<file path="src/rtl/branch_resolve_bht.sv">
// ---------------------------------------------------------------------------
// branch_resolve_bht
//
// Branch resolution unit for the EX stage with a direct-mapped branch history
// table (BHT) of 2-bit saturating counters.
//
// EX side:
// - Evaluates the RV32/RV64 B-type condition.
// - Compares the outcome against the prediction carried down from fetch.
// - One cycle later, presents a registered resolve/mispredict/redirect to
//   fetch.
// - Trains the BHT entry on the same clock edge.
//
// Fetch side:
// - Reads the same table combinationally for its next prediction.
// - There is no bypass: a lookup that hits the entry being trained in the
//   same cycle sees the old counter value.
//
// Optional feature (macro BRANCH_STATS_EN):
// - Adds stats_clr, stat_branches and stat_mispred.
// - The two counters are 32-bit and saturating.
// - They count resolves and mispredicting resolves.
//
// Parameters:
//   XLEN         operand / PC width (32 or 64)
//   BHT_ENTRIES  table depth, power of two, >= 2
//   CNT_RST      counter value after reset (weakly not-taken)
//
// Ports:
//   clk, rst_n            clock (rising edge), asynchronous active-low reset
//   if_pc                 fetch PC used for the table lookup
//   if_pred_taken         prediction for if_pc (MSB of its counter)
//   ex_valid, ex_flush    EX slot valid / squashed by an older redirect
//   ex_is_b_type          EX instruction is a conditional branch
//   ex_funct3             branch condition select
//   ex_opr_a, ex_opr_b    rs1 / rs2 operand values
//   ex_pc, ex_target      branch PC and its taken target
//   ex_pred_taken         prediction made at fetch time for this branch
//   br_taken              combinational resolved outcome
//   res_valid             registered: a branch resolved last cycle
//   mispredict            registered: that branch was mispredicted
//   redirect_pc           registered: correct next PC for that branch
//   stats_clr             (BRANCH_STATS_EN) synchronous clear of statistics
//   stat_branches         (BRANCH_STATS_EN) resolved branch count
//   stat_mispred          (BRANCH_STATS_EN) mispredicted branch count
// ---------------------------------------------------------------------------
module branch_resolve_bht #(
    parameter int         XLEN        = 32,
    parameter int         BHT_ENTRIES = 64,
    parameter logic [1:0] CNT_RST     = 2'b01
) (
    input  logic            clk,
    input  logic            rst_n,
    input  logic [XLEN-1:0] if_pc,
    output logic            if_pred_taken,
    input  logic            ex_valid,
    input  logic            ex_flush,
    input  logic            ex_is_b_type,
    input  logic [2:0]      ex_funct3,
    input  logic [XLEN-1:0] ex_opr_a,
    input  logic [XLEN-1:0] ex_opr_b,
    input  logic [XLEN-1:0] ex_pc,
    input  logic [XLEN-1:0] ex_target,
    input  logic            ex_pred_taken,
    output logic            br_taken,
    output logic            res_valid,
    output logic            mispredict,
    output logic [XLEN-1:0] redirect_pc
`ifdef BRANCH_STATS_EN
    ,
    input  logic            stats_clr,
    output logic [31:0]     stat_branches,
    output logic [31:0]     stat_mispred
`endif
);

    localparam int IDX_W = $clog2(BHT_ENTRIES);

    logic [1:0]      bht_q [BHT_ENTRIES];
    logic [1:0]      bht_d [BHT_ENTRIES];
    logic [IDX_W-1:0] if_idx;
    logic [IDX_W-1:0] ex_idx;
    logic            cond_true;
    logic            legal_f3;
    logic            resolve;
    logic [1:0]      cur_cnt;
    logic [1:0]      next_cnt;
    logic            res_valid_q, res_valid_d;
    logic            mispredict_q, mispredict_d;
    logic [XLEN-1:0] redirect_pc_q, redirect_pc_d;
    logic            unused_pc_bits;

    // Word-aligned PCs: the two low bits never select an entry.
    assign if_idx = if_pc[IDX_W+1:2];
    assign ex_idx = ex_pc[IDX_W+1:2];
    assign unused_pc_bits = ^{if_pc[XLEN-1:IDX_W+2], if_pc[1:0]};

    assign if_pred_taken = bht_q[if_idx][1];

    // Condition evaluation.
    // funct3 010/011 are not branch encodings: they never resolve, so they
    // neither redirect nor train the table.
    always_comb begin
        cond_true = 1'b0;
        legal_f3  = 1'b1;
        case (ex_funct3)
            3'b000:  cond_true = (ex_opr_a == ex_opr_b);
            3'b001:  cond_true = (ex_opr_a != ex_opr_b);
            3'b100:  cond_true = ($signed(ex_opr_a) <  $signed(ex_opr_b));
            3'b101:  cond_true = ($signed(ex_opr_a) >= $signed(ex_opr_b));
            3'b110:  cond_true = (ex_opr_a <  ex_opr_b);
            3'b111:  cond_true = (ex_opr_a >= ex_opr_b);
            default: legal_f3  = 1'b0;
        endcase
    end

    assign resolve  = ex_valid & ~ex_flush & ex_is_b_type & legal_f3;
    assign br_taken = resolve & cond_true;

    // Next state for the result registers.
    // redirect_pc keeps its last value when nothing resolves.
    // The fall-through PC wraps naturally at the top of the address space.
    always_comb begin
        res_valid_d   = resolve;
        mispredict_d  = resolve & (br_taken != ex_pred_taken);
        redirect_pc_d = redirect_pc_q;
        if (resolve) begin
            redirect_pc_d = br_taken ? ex_target : (ex_pc + XLEN'(4));
        end
    end

    // Saturating counter training for the entry addressed by the EX branch.
    always_comb begin
        cur_cnt  = bht_q[ex_idx];
        next_cnt = cur_cnt;
        if (br_taken) begin
            if (cur_cnt != 2'b11) next_cnt = cur_cnt + 2'd1;
        end else begin
            if (cur_cnt != 2'b00) next_cnt = cur_cnt - 2'd1;
        end
        bht_d = bht_q;
        if (resolve) begin
            bht_d[ex_idx] = next_cnt;
        end
    end

    always_ff @(posedge clk or negedge rst_n) begin
        if (!rst_n) begin
            res_valid_q   <= 1'b0;
            mispredict_q  <= 1'b0;
            redirect_pc_q <= '0;
            for (int i = 0; i < BHT_ENTRIES; i++) begin
                bht_q[i] <= CNT_RST;
            end
        end else begin
            res_valid_q   <= res_valid_d;
            mispredict_q  <= mispredict_d;
            redirect_pc_q <= redirect_pc_d;
            for (int i = 0; i < BHT_ENTRIES; i++) begin
                bht_q[i] <= bht_d[i];
            end
        end
    end

    assign res_valid   = res_valid_q;
    assign mispredict  = mispredict_q;
    assign redirect_pc = redirect_pc_q;

`ifdef BRANCH_STATS_EN
    logic [31:0] stat_branches_q, stat_branches_d;
    logic [31:0] stat_mispred_q,  stat_mispred_d;

    // Clear takes priority over a same-cycle increment.
    // Both counters stick at all-ones.
    always_comb begin
        stat_branches_d = stat_branches_q;
        stat_mispred_d  = stat_mispred_q;
        if (stats_clr) begin
            stat_branches_d = '0;
            stat_mispred_d  = '0;
        end else begin
            if (resolve && stat_branches_q != 32'hFFFF_FFFF)
                stat_branches_d = stat_branches_q + 32'd1;
            if (mispredict_d && stat_mispred_q != 32'hFFFF_FFFF)
                stat_mispred_d = stat_mispred_q + 32'd1;
        end
    end

    always_ff @(posedge clk or negedge rst_n) begin
        if (!rst_n) begin
            stat_branches_q <= '0;
            stat_mispred_q  <= '0;
        end else begin
            stat_branches_q <= stat_branches_d;
            stat_mispred_q  <= stat_mispred_d;
        end
    end

    assign stat_branches = stat_branches_q;
    assign stat_mispred  = stat_mispred_q;
`endif

endmodule
</file>
<file path="config.mk">
export PLATFORM = asap7
export DESIGN_NAME = branch_resolve_bht
export DESIGN_NICKNAME = d
export VERILOG_FILES = /design/src/rtl/branch_resolve_bht.sv
export SDC_FILE = /design/constraint.sdc
export NUM_CORES = 1
export LEC_CHECK = 0
export BUFFER_PORTS_ARGS = -buffer_cell BUFx2_ASAP7_75t_R
export CAP_MARGIN = 10
export CORE_MARGIN = 1.2
export CORE_UTILIZATION = 27
export CORNER = TC
export CTS_BUF_LIST = BUFx8_ASAP7_75t_R BUFx16f_ASAP7_75t_R
export CTS_CLUSTER_SIZE = 8
export DETAILED_ROUTE_END_ITERATION = 10
export SKIP_LAST_GASP = 1
export SLEW_MARGIN = 20
export SYNTH_ARGS = -nofsm -noshare
export SYNTH_HDL_FRONTEND = slang
export SYNTH_SLANG_ARGS = --single-unit
</file>
<file path="constraint.sdc">
# times in ps, capacitances in fF
create_clock -name clk -period 710 [get_ports clk]
set_input_delay 142 -clock clk [delete_from_list [all_inputs] [get_ports clk]]
set_output_delay 142 -clock clk [all_outputs]
set_load 1 [all_outputs]
</file>
==> reports/metrics.csv, run 1 <==
stage,metric,value,unit
outcome,status,"finished, final reports clean",
die,Die Area,786,um2
place,gpl congestion,0.570,
die,Core Footprint,650,um2
power_and_ir_drop,PwrDens,4020,nW/um2
global_routing,M3 GRT Util,14.4,%
critical_path,crit-path max FO,7,
clock_network,Resized Gates After CTS,0,
clock_network,latest clock arrival within the worst-skew pair,82,ps
worst_hold_path,Hold Path Class,in2async,
critical_path,Crit Path Class,in2out,
global_routing,M2 Usage GRT,16.4,%
global_routing,GRT Resource Usage Total,7.33,%
layout,# diodes,0,
clock_network,TritonCTS sink count,162,
layout,"most common cell after layout, fill and taps aside",BUFx2,
place,IO buf count,178,
place,Post-DP HPWL,3.54,mm
route,WL final,4.89,mm
yosys,Post-Syn Area,178,um2
timing,Clock Skews,8.17,ps
clock_network,TritonCTS clock tree,built,
timing,final setup vio count,0,
clock_network,CTS buffer count,17,
die,Die W,28.0,um
yosys,most common flop cell mapped by yosys,DFFASRHQNx1,
layout,Layout area overhead,16.6,%
flow_run,Max Cap Violations,0,
clock_network,Max Buffers Root-to-Sink,2,
layout,Final Cell Area,207,um2
clock_network,CTS Hold Bufs,0,
route,post-route ant nets,0,
route,# DRC,0,
layout,Layout fillers,3122,
timing,Slew @ Worst Pin,285,ps
layout,register area,61.4,um2
power_and_ir_drop,P_leak,0.154,uW
die,die span in y,28.0,um
critical_path,WP data required,568,ps
layout,most frequent cells in the layout,"BUFx2, DFFASRHQNx1, TIEHIx1, NOR2x1, INVx1",
yosys,register area share after synthesis,34.6,%
global_routing,grt M4 use,2.26,%
yosys,Mapped Cells,1330,
power_and_ir_drop,VDD IR-drop max,0.00197,V
global_routing,busiest grt layer,M2,
route,vias per inst,7.41,
layout,fin nets,1806,
layout,Multi-input gate area,103,um2
timing,Final period util,88.4,%
route,WL/cell,2.59,um
yosys,Synth top area share,34.6,%
clock_network,setup bufs post-CTS,0,
route,Detailed Routing Iterations Pass 1,4,
clock_network,depth of the CTS H-tree,4,
timing,Final min period,628,ps
yosys,Synth Register Bits,162,
critical_path,crit path DAT,486,ps
global_routing,pin count of the biggest net entering global routing,92,
yosys,Post-synth ARST share,100,%
yosys,"Avg Cell Area, Syn",0.134,um2
timing,Post-Route Setup TNS,0,ps
yosys,top post-synthesis cells by area,"DFFASRHQNx1, NOR2x1, AO21x2",
timing,count of pins over their slew limit,0,
global_routing,vias in the first global route,12800,
critical_path,crit end category,output pin,
power_and_ir_drop,"Power, Total",832,uW
global_routing,first-pass GRT wire length,7.28,mm
global_routing,total gr overflow,0,
critical_path,Worst Setup Start Kind,input pin,
yosys,Synth warnings,1,
die,Top Ports,205,
layout,share of layout cells above drive strength 1,39.6,%
die,num rows,94,
timing,"Hold Vio Cnt, Final",0,
timing,Max transition margin,11.0,%
yosys,"area leader, netlist",DFFASRHQNx1,
yosys,Yosys cell types,54,
timing,unrepaired setup endpoints after global routing,false,
critical_path,FF-to-FF setup slack,250,ps
clock_network,clock slew at reported path FFs,13,ps
clock_network,clock root cell,BUFx8,
place,placed cell area,200,um2
route,DR vias,14000,
timing,Max Clock Freq,1.59,GHz
route,initial DRC count,332,
die,Starting Density,27.3,%
## kinds of logic after synthesis
family,count (synthesis),share of synthesized area (%)
simple gates,497,25.6
compound gates,399,27.2
buf+inv,209,7.13
flops,162,34.6
xor+xnor,53,4.83
fa+ha+maj,9,0.665
other cells,1,0.0246
## registers in the layout (all words and copies together), names as in the netlist
register	count
mispredict	1
res_valid	1
redirect_pc	32
bht_q	128
## synthesized netlist by cell type (13+ instances only)
| cell | number |
|---|---|
| XOR2x2 | 15 |
| BUFx6f | 15 |
| AO31x2 | 22 |
| AND2x2 | 73 |
| AO21x1 | 80 |
| OA211x2 | 52 |
| NOR2x1 | 152 |
| AND4x1 | 19 |
| NAND2x1 | 87 |
| AO21x2 | 100 |
| BUFx2 | 53 |
| OA31x2 | 13 |
| OR3x1 | 68 |
| DFFASRHQNx1 | 162 |
| XNOR2x2 | 33 |
| INVx1 | 132 |
| OA21x2 | 52 |
| OA22x2 | 15 |
| AND3x1 | 56 |
## per-stage QoR
step	utilization (%)	std cells	hold slack [ps]	worst slack [ps]
after global placement	30.8	1854	69.5	70.8
after floorplan	-	1491	68.0	109
after detailed placement	30.8	1854	70.1	68.2
final	31.9	1886	54.1	82.0
after global routing	31.9	1886	50.5	74.1
after CTS	31.9	1886	48.1	81.8
## worst paths after layout
kind                                              from  cells after the start                endpoint
worst max-delay path                      ex_opr_a[30]                     10                br_taken
worst min-delay path                             rst_n                      1   bht_q[78]$_DFFE_PN1P_
worst max register to register  bht_q[115]$_DFFE_PN0P_                     11   bht_q[13]$_DFFE_PN0P_
worst min register to register   bht_q[16]$_DFFE_PN1P_                      2   bht_q[16]$_DFFE_PN1P_
max in group asynchronous                        rst_n                      2  bht_q[100]$_DFFE_PN1P_
min in group clk                 bht_q[16]$_DFFE_PN1P_                      2   bht_q[16]$_DFFE_PN1P_
## worst max-delay path, stage by stage
cell and delay [ps]:
BUFx2 19, XNOR2x2 33, AND4x2 44, AND5x1 46
AND3x1 35, AND5x1 41, XNOR2x2 42, NOR3x2 27
OA21x2 31, BUFx2 20
## layout make-up
class | instances | share of cell area [%]
tap | 236 | 3.33
tie | 162 | 3.42
timing repair buffer | 203 | 7.54
inverter | 133 | 2.82
multi-input combinational | 958 | 50.0
clock buffer | 17 | 2.56
sequential | 162 | 29.7
clock inverter | 15 | 0.655
## report_power, final
group          total, uW  internal, uW  switching [uW]
clock                292           167             125
sequential           293           275            18.1
combinational        247           121             125
## layer usage
metal	vias to the layer above	wire length, um
M1	5065	-
M2	7772	1800
M3	927	2340
M4	208	478
M5	0	273
M6	0	0
M7	-	0
(Power assumes the default switching activity.)
==> run 2, diff against run 1 <==
clock period = 520 ps   (was 710 ps; I/O delays follow)
==> run 2 against run 1 <==
Compared with the run above:
- sequential share of layout area shrank 1.3 points
- non-clock buffer count grew 78
- largest cell class unchanged
- worst hold slack lost 15 ps
- combinational power grew 46%
- largest power group unchanged
- clock skew grew 0.27 ps
- wire length grew 0.23%
- final area grew 4.5%
- cell count grew 4.0%
- sequential power grew 37%
- via count grew 1.9%
- critical endpoint unchanged
- highest routed layer is now M6
- critical path type unchanged
- power grew 38%
==> reports/metrics.csv, run 2 (synthesis gave the netlist of run 1 again) <==
stage,metric,value,unit
die,Die Area,786,um2
timing,Slew @ Worst Pin,173,ps
place,Post-DP HPWL,3.67,mm
global_routing,total gr overflow,0,
timing,count of pins over their slew limit,0,
layout,Top reg by flops,bht_q,
global_routing,first-pass GRT wire length,7.35,mm
timing,Final period util,99.1,%
route,vias per inst,7.26,
layout,most frequent cells in the layout,"BUFx2, DFFASRHQNx1, TIEHIx1, NOR2x1, INVx1",
layout,max FFs per register,128,
layout,share of layout cells above drive strength 1,42.6,%
timing,Max transition margin,46.0,%
critical_path,Worst Setup Start Kind,input pin,
power_and_ir_drop,PwrDens,5320,nW/um2
timing,Final min period,516,ps
power_and_ir_drop,P_leak,0.169,uW
place,placed cells,1927,
global_routing,GRT Resource Usage Total,7.40,%
timing,unrepaired setup endpoints after global routing,true,
clock_network,depth of the CTS H-tree,4,
place,gpl congestion,0.581,
timing,Post-Route Setup TNS,0,ps
route,M2 wire length,1.79,mm
layout,Layout fillers,3069,
die,num rows,94,
route,Detailed Routing Iterations Pass 1,5,
layout,# diodes,0,
timing,Clock Skews,8.44,ps
layout,Layout area overhead,21.8,%
clock_network,TritonCTS clock tree,built,
die,Die W,28.0,um
route,# DRC,0,
global_routing,busiest grt layer,M2,
clock_network,TritonCTS sink count,162,
layout,fin cells,1962,
layout,Final Cell Area,216,um2
timing,"Hold Vio Cnt, Final",0,
layout,"most common cell after layout, fill and taps aside",BUFx2,
route,DR vias,14200,
layout,fin nets,1884,
global_routing,vias in the first global route,13000,
critical_path,crit-path max FO,4,
power_and_ir_drop,VDD IR-drop max,0.00241,V
route,M4 wire length,460,um
die,Top Ports,205,
outcome,status,"finished, final reports clean",
critical_path,Crit Path Class,in2out,
worst_hold_path,Hold Path Class,in2async,
route,post-route ant nets,0,
global_routing,M3 GRT Util,15.0,%
clock_network,CTS buffer count,17,
critical_path,WP data required,416,ps
global_routing,M2 Usage GRT,16.6,%
clock_network,latest clock arrival within the worst-skew pair,82,ps
timing,hold_ws,39.6,ps
critical_path,crit end category,output pin,
die,die span in y,28.0,um
clock_network,CTS Hold Bufs,0,
route,WL final,4.90,mm
global_routing,pin count of the biggest net entering global routing,104,
clock_network,clock slew at reported path FFs,13,ps
timing,Max Clock Freq,1.94,GHz
flow_run,Max Cap Violations,0,
place,IO buf count,178,
clock_network,Max Buffers Root-to-Sink,2,
die,Core Footprint,650,um2
route,initial DRC count,295,
die,Starting Density,27.3,%
global_routing,grt M4 use,2.05,%
critical_path,R2R depth,11,
place,placed cell area,208,um2
critical_path,crit path DAT,412,ps
clock_network,clock root cell,BUFx8,
route,WL/cell,2.50,um
timing,final setup vio count,0,
route,WL M3,2.42,mm
run 2: cell count changes in the layout (fill, tap and decap cells not counted), sizes merged:
cell     before  now
INV         147  145
BUF         220  299
CKINVDC       1    0
run 2: path summary, 6_finish.rpt:
path,start,to,slack (ps)
setup / recovery,ex_opr_b[14],br_taken,4
hold / removal,rst_n,bht_q[75]$_DFFE_PN0P_,40
setup reg to reg,bht_q[115]$_DFFE_PN0P_,bht_q[92]$_DFFE_PN1P_,107
hold reg to reg,bht_q[16]$_DFFE_PN1P_,bht_q[16]$_DFFE_PN1P_,70
max in group asynchronous,rst_n,bht_q[36]$_DFFE_PN1P_,310
min in group clk,ex_pred_taken,mispredict$_DFF_PN0_,47
run 2: cell type report:
| type | instances | area [um2] | share of cell area [%] |
|---|---|---|---|
| sequential | 162 | 61.4 | 28.4 |
| inverter | 133 | 5.85 | 2.70 |
| clock inverter | 12 | 0.816 | 0.377 |
| timing repair buffer | 281 | 24.7 | 11.4 |
| multi-input combinational | 958 | 104 | 48.1 |
| tie | 162 | 7.09 | 3.28 |
| tap | 236 | 6.88 | 3.18 |
| clock buffer | 18 | 5.48 | 2.53 |
run 2: stage by stage:
step / worst slack, ps / util [%] / total power [uW]
2_1_floorplan: 2.61 / - / 662
3_3_place_gp: -11.0 / 32.0 / 759
3_5_place_dp: -6.79 / 32.0 / 762
4_1_cts: 0.390 / 33.0 / 1150
5_1_grt: -3.88 / 33.3 / 1190
6_report: 4.46 / 33.3 / 1150
run 2: timing repair:
action / 4_1_cts / 5_1_grt
pin swaps: 9 / 14
resized for setup: 2 / 21
hold endpoints to repair: 0 / 0
endpoints found under the setup margin: 1 / 1
setup buffers: 2 / 1
run 2: worst max-delay path, stage by stage:
cell and delay (ps):
BUFx12f 12, XNOR2x1 26, AND4x1 38, AND4x1 41
AND5x1 45, AND5x1 39, XNOR2x2 42, NOR3x2 18
OA21x2 25, BUFx3 18
run 2: layer usage:
metal	vias to the layer above	part of all wire (%)
M1	5218	-
M2	7929	36
M3	904	49
M4	185	9.4
M5	2	4.6
M6	0	0.10
M7	-	0
run 2: power breakdown:
part	leakage (uW)	internal (uW)	switching (uW)
Clock	0.00948	230	160
Combinational	0.127	185	175
Sequential	0.0321	376	24.6
==> run 3, diff against run 2 <==
CORE_UTILIZATION = 53   (was 27)
PLACE_DENSITY = 0.79   (was unset)
==> run 3 against run 2 <==
Compared with the run above:
- wire length decreased by 12%
- sequential power about the same
- cell count is 5.9% lower
- flip-flop and latch count is the same
- sequential share of layout area grew 0.70 points
- critical endpoint unchanged
- combinational power is 4% lower
- register-to-register slack better by 3 ps
- via count is 0.82% lower
- die area is 45% lower
==> reports/metrics.csv, run 3 (synthesis gave the netlist of run 1 again) <==
stage,metric,value,unit
timing,count of pins over their slew limit,0,
route,Detailed Routing Iterations Pass 1,4,
place,Post-DP HPWL,3.23,mm
critical_path,reg-to-reg endpoint,bht_q[70]$_DFFE_PN1P_,
die,die span in y,20.7,um
route,M2 wire length,1.39,mm
layout,register area,61.4,um2
layout,"most common cell after layout, fill and taps aside",BUFx2,
critical_path,Crit Path Class,in2out,
timing,final setup vio count,0,
critical_path,crit path DAT,408,ps
die,Starting Density,53.8,%
clock_network,CTS buffer count,17,
route,initial DRC count,367,
clock_network,latest clock arrival within the worst-skew pair,82,ps
place,Place WS,-8.13,ps
layout,Top reg by flops,bht_q,
layout,Layout fillers,1743,
die,Die Area,429,um2
place,IO buf count,178,
timing,Clock Skews,9.35,ps
global_routing,first-pass GRT wire length,6.63,mm
route,M4 wire length,536,um
flow_run,Max Cap Violations,0,
global_routing,pin count of the biggest net entering global routing,70,
timing,Slew @ Worst Pin,189,ps
layout,share of layout cells above drive strength 1,42.0,%
layout,Final Cell Area,211,um2
global_routing,total gr overflow,0,
layout,# diodes,0,
route,vias per inst,7.65,
timing,Max Clock Freq,1.95,GHz
outcome,status,"finished, final reports clean",
timing,Max transition margin,41.1,%
layout,Multi-input gate area,104,um2
place,placed cell area,203,um2
critical_path,WP data required,416,ps
timing,Final min period,512,ps
layout,most frequent cells in the layout,"BUFx2, DFFASRHQNx1, TIEHIx1, NOR2x1, INVx1",
clock_network,TritonCTS sink count,162,
critical_path,R2R depth,11,
layout,fin nets,1869,
die,Top Ports,205,
critical_path,Worst Setup Start Kind,input pin,
timing,"Hold Vio Cnt, Final",0,
critical_path,crit end category,output pin,
timing,unrepaired setup endpoints after global routing,false,
global_routing,vias in the first global route,13000,
clock_network,clock slew at reported path FFs,13,ps
timing,Post-Route Setup TNS,0,ps
route,# DRC,0,
clock_network,depth of the CTS H-tree,4,
power_and_ir_drop,P_leak,0.166,uW
clock_network,TritonCTS clock tree,built,
die,num rows,67,
worst_hold_path,Hold Path Class,in2async,
critical_path,RR Startpoint,bht_q[113]$_DFFE_PN0P_,
clock_network,Max Buffers Root-to-Sink,2,
route,WL final,4.32,mm
timing,final setup margin,8.12,ps
die,Core Footprint,330,um2
critical_path,crit-path max FO,4,
die,Die W,20.7,um
route,WL M3,2.15,mm
route,post-route ant nets,0,
layout,Layout area overhead,18.9,%
power_and_ir_drop,VDD IR-drop max,0.00322,V
clock_network,clock root cell,BUFx8,
route,WL/cell,2.34,um
layout,max FFs per register,128,
place,gpl congestion,0.601,
critical_path,FF-to-FF setup slack,110,ps
timing,Final period util,98.4,%
power_and_ir_drop,PwrDens,5450,nW/um2
route,DR vias,14100,
global_routing,GRT Resource Usage Total,12.0,%
-- run 3: changes by cell type in the layout (fill, tap and decap cells not counted), moves of 3 or more --
cell    delta
BUFx24     -3
BUFx3     -18
INVx3      -4
BUFx4f     +6
INVx5      +4
-- run 3: layout make-up --
cell class / instances / area share (%)
clock buffer: 18 / 2.60
multi-input combinational: 958 / 49.2
inverter: 133 / 2.77
tap: 134 / 1.85
timing repair buffer: 266 / 10.6
tie: 162 / 3.36
sequential: 162 / 29.1
clock inverter: 13 / 0.601
-- run 3: metrics by stage --
step | instances | total power (uW) | utilization, % | hold slack (ps)
4_1_cts | 1845 | 1150 | 63.8 | 43.4
3_3_place_gp | 1811 | 745 | 61.6 | 69.6
5_1_grt | 1846 | 1180 | 64.0 | 39.0
2_1_floorplan | 1491 | 662 | - | 68.0
3_5_place_dp | 1811 | 748 | 61.6 | 70.1
6_report | 1846 | 1150 | 64.0 | 34.5
-- run 3: worst max-delay path by stage --
| stage | start | endpoint | slack (ps) | cells after the start |
|---|---|---|---|---|
| 2_1_floorplan | ex_opr_a[30] | br_taken | 3 | 9 |
| 4_1_cts | ex_opr_b[28] | br_taken | 3 | 10 |
| 6_report | ex_opr_b[28] | br_taken | 8 | 10 |
| 5_1_grt | ex_opr_a[12] | br_taken | 0.1 | 10 |
| 3_3_place_gp | ex_opr_a[14] | bht_q[24]$_DFFE_PN1P_ | -6 | 12 |
| 3_5_place_dp | ex_opr_a[14] | bht_q[24]$_DFFE_PN1P_ | -8 | 12 |
-- run 3: metal layers --
metal / GRT usage [%] / up-vias
M5: 4.10 / 2
M4: 2.69 / 225
M6: 0 / 0
M7: 0 / -
M2: 26.9 / 7540
M3: 24.8 / 1161
M1: - / 5193
-- run 3: power by group --
group          switching [uW]  internal, uW
Clock                     169           234
Combinational             170           178
Sequential               24.6           375
Total                     363           787
-- run 3: worst max-delay path, stage by stage --
cell     delay, ps
BUFx2           17
XNOR2x2         30
AND4x2          43
AND5x2          40
AND3x1          30
AND5x1          40
XNOR2x2         42
NOR3x2          18
OA21x2          25
BUFx6f          16
-- run 3: repair_timing --
item,CTS,global route
setup buffers,3,1
hold endpoints to repair,0,0
hold buffers,0,0
gates resized for setup,1,19
pin swaps,8,9
endpoints found under the setup margin,1,1
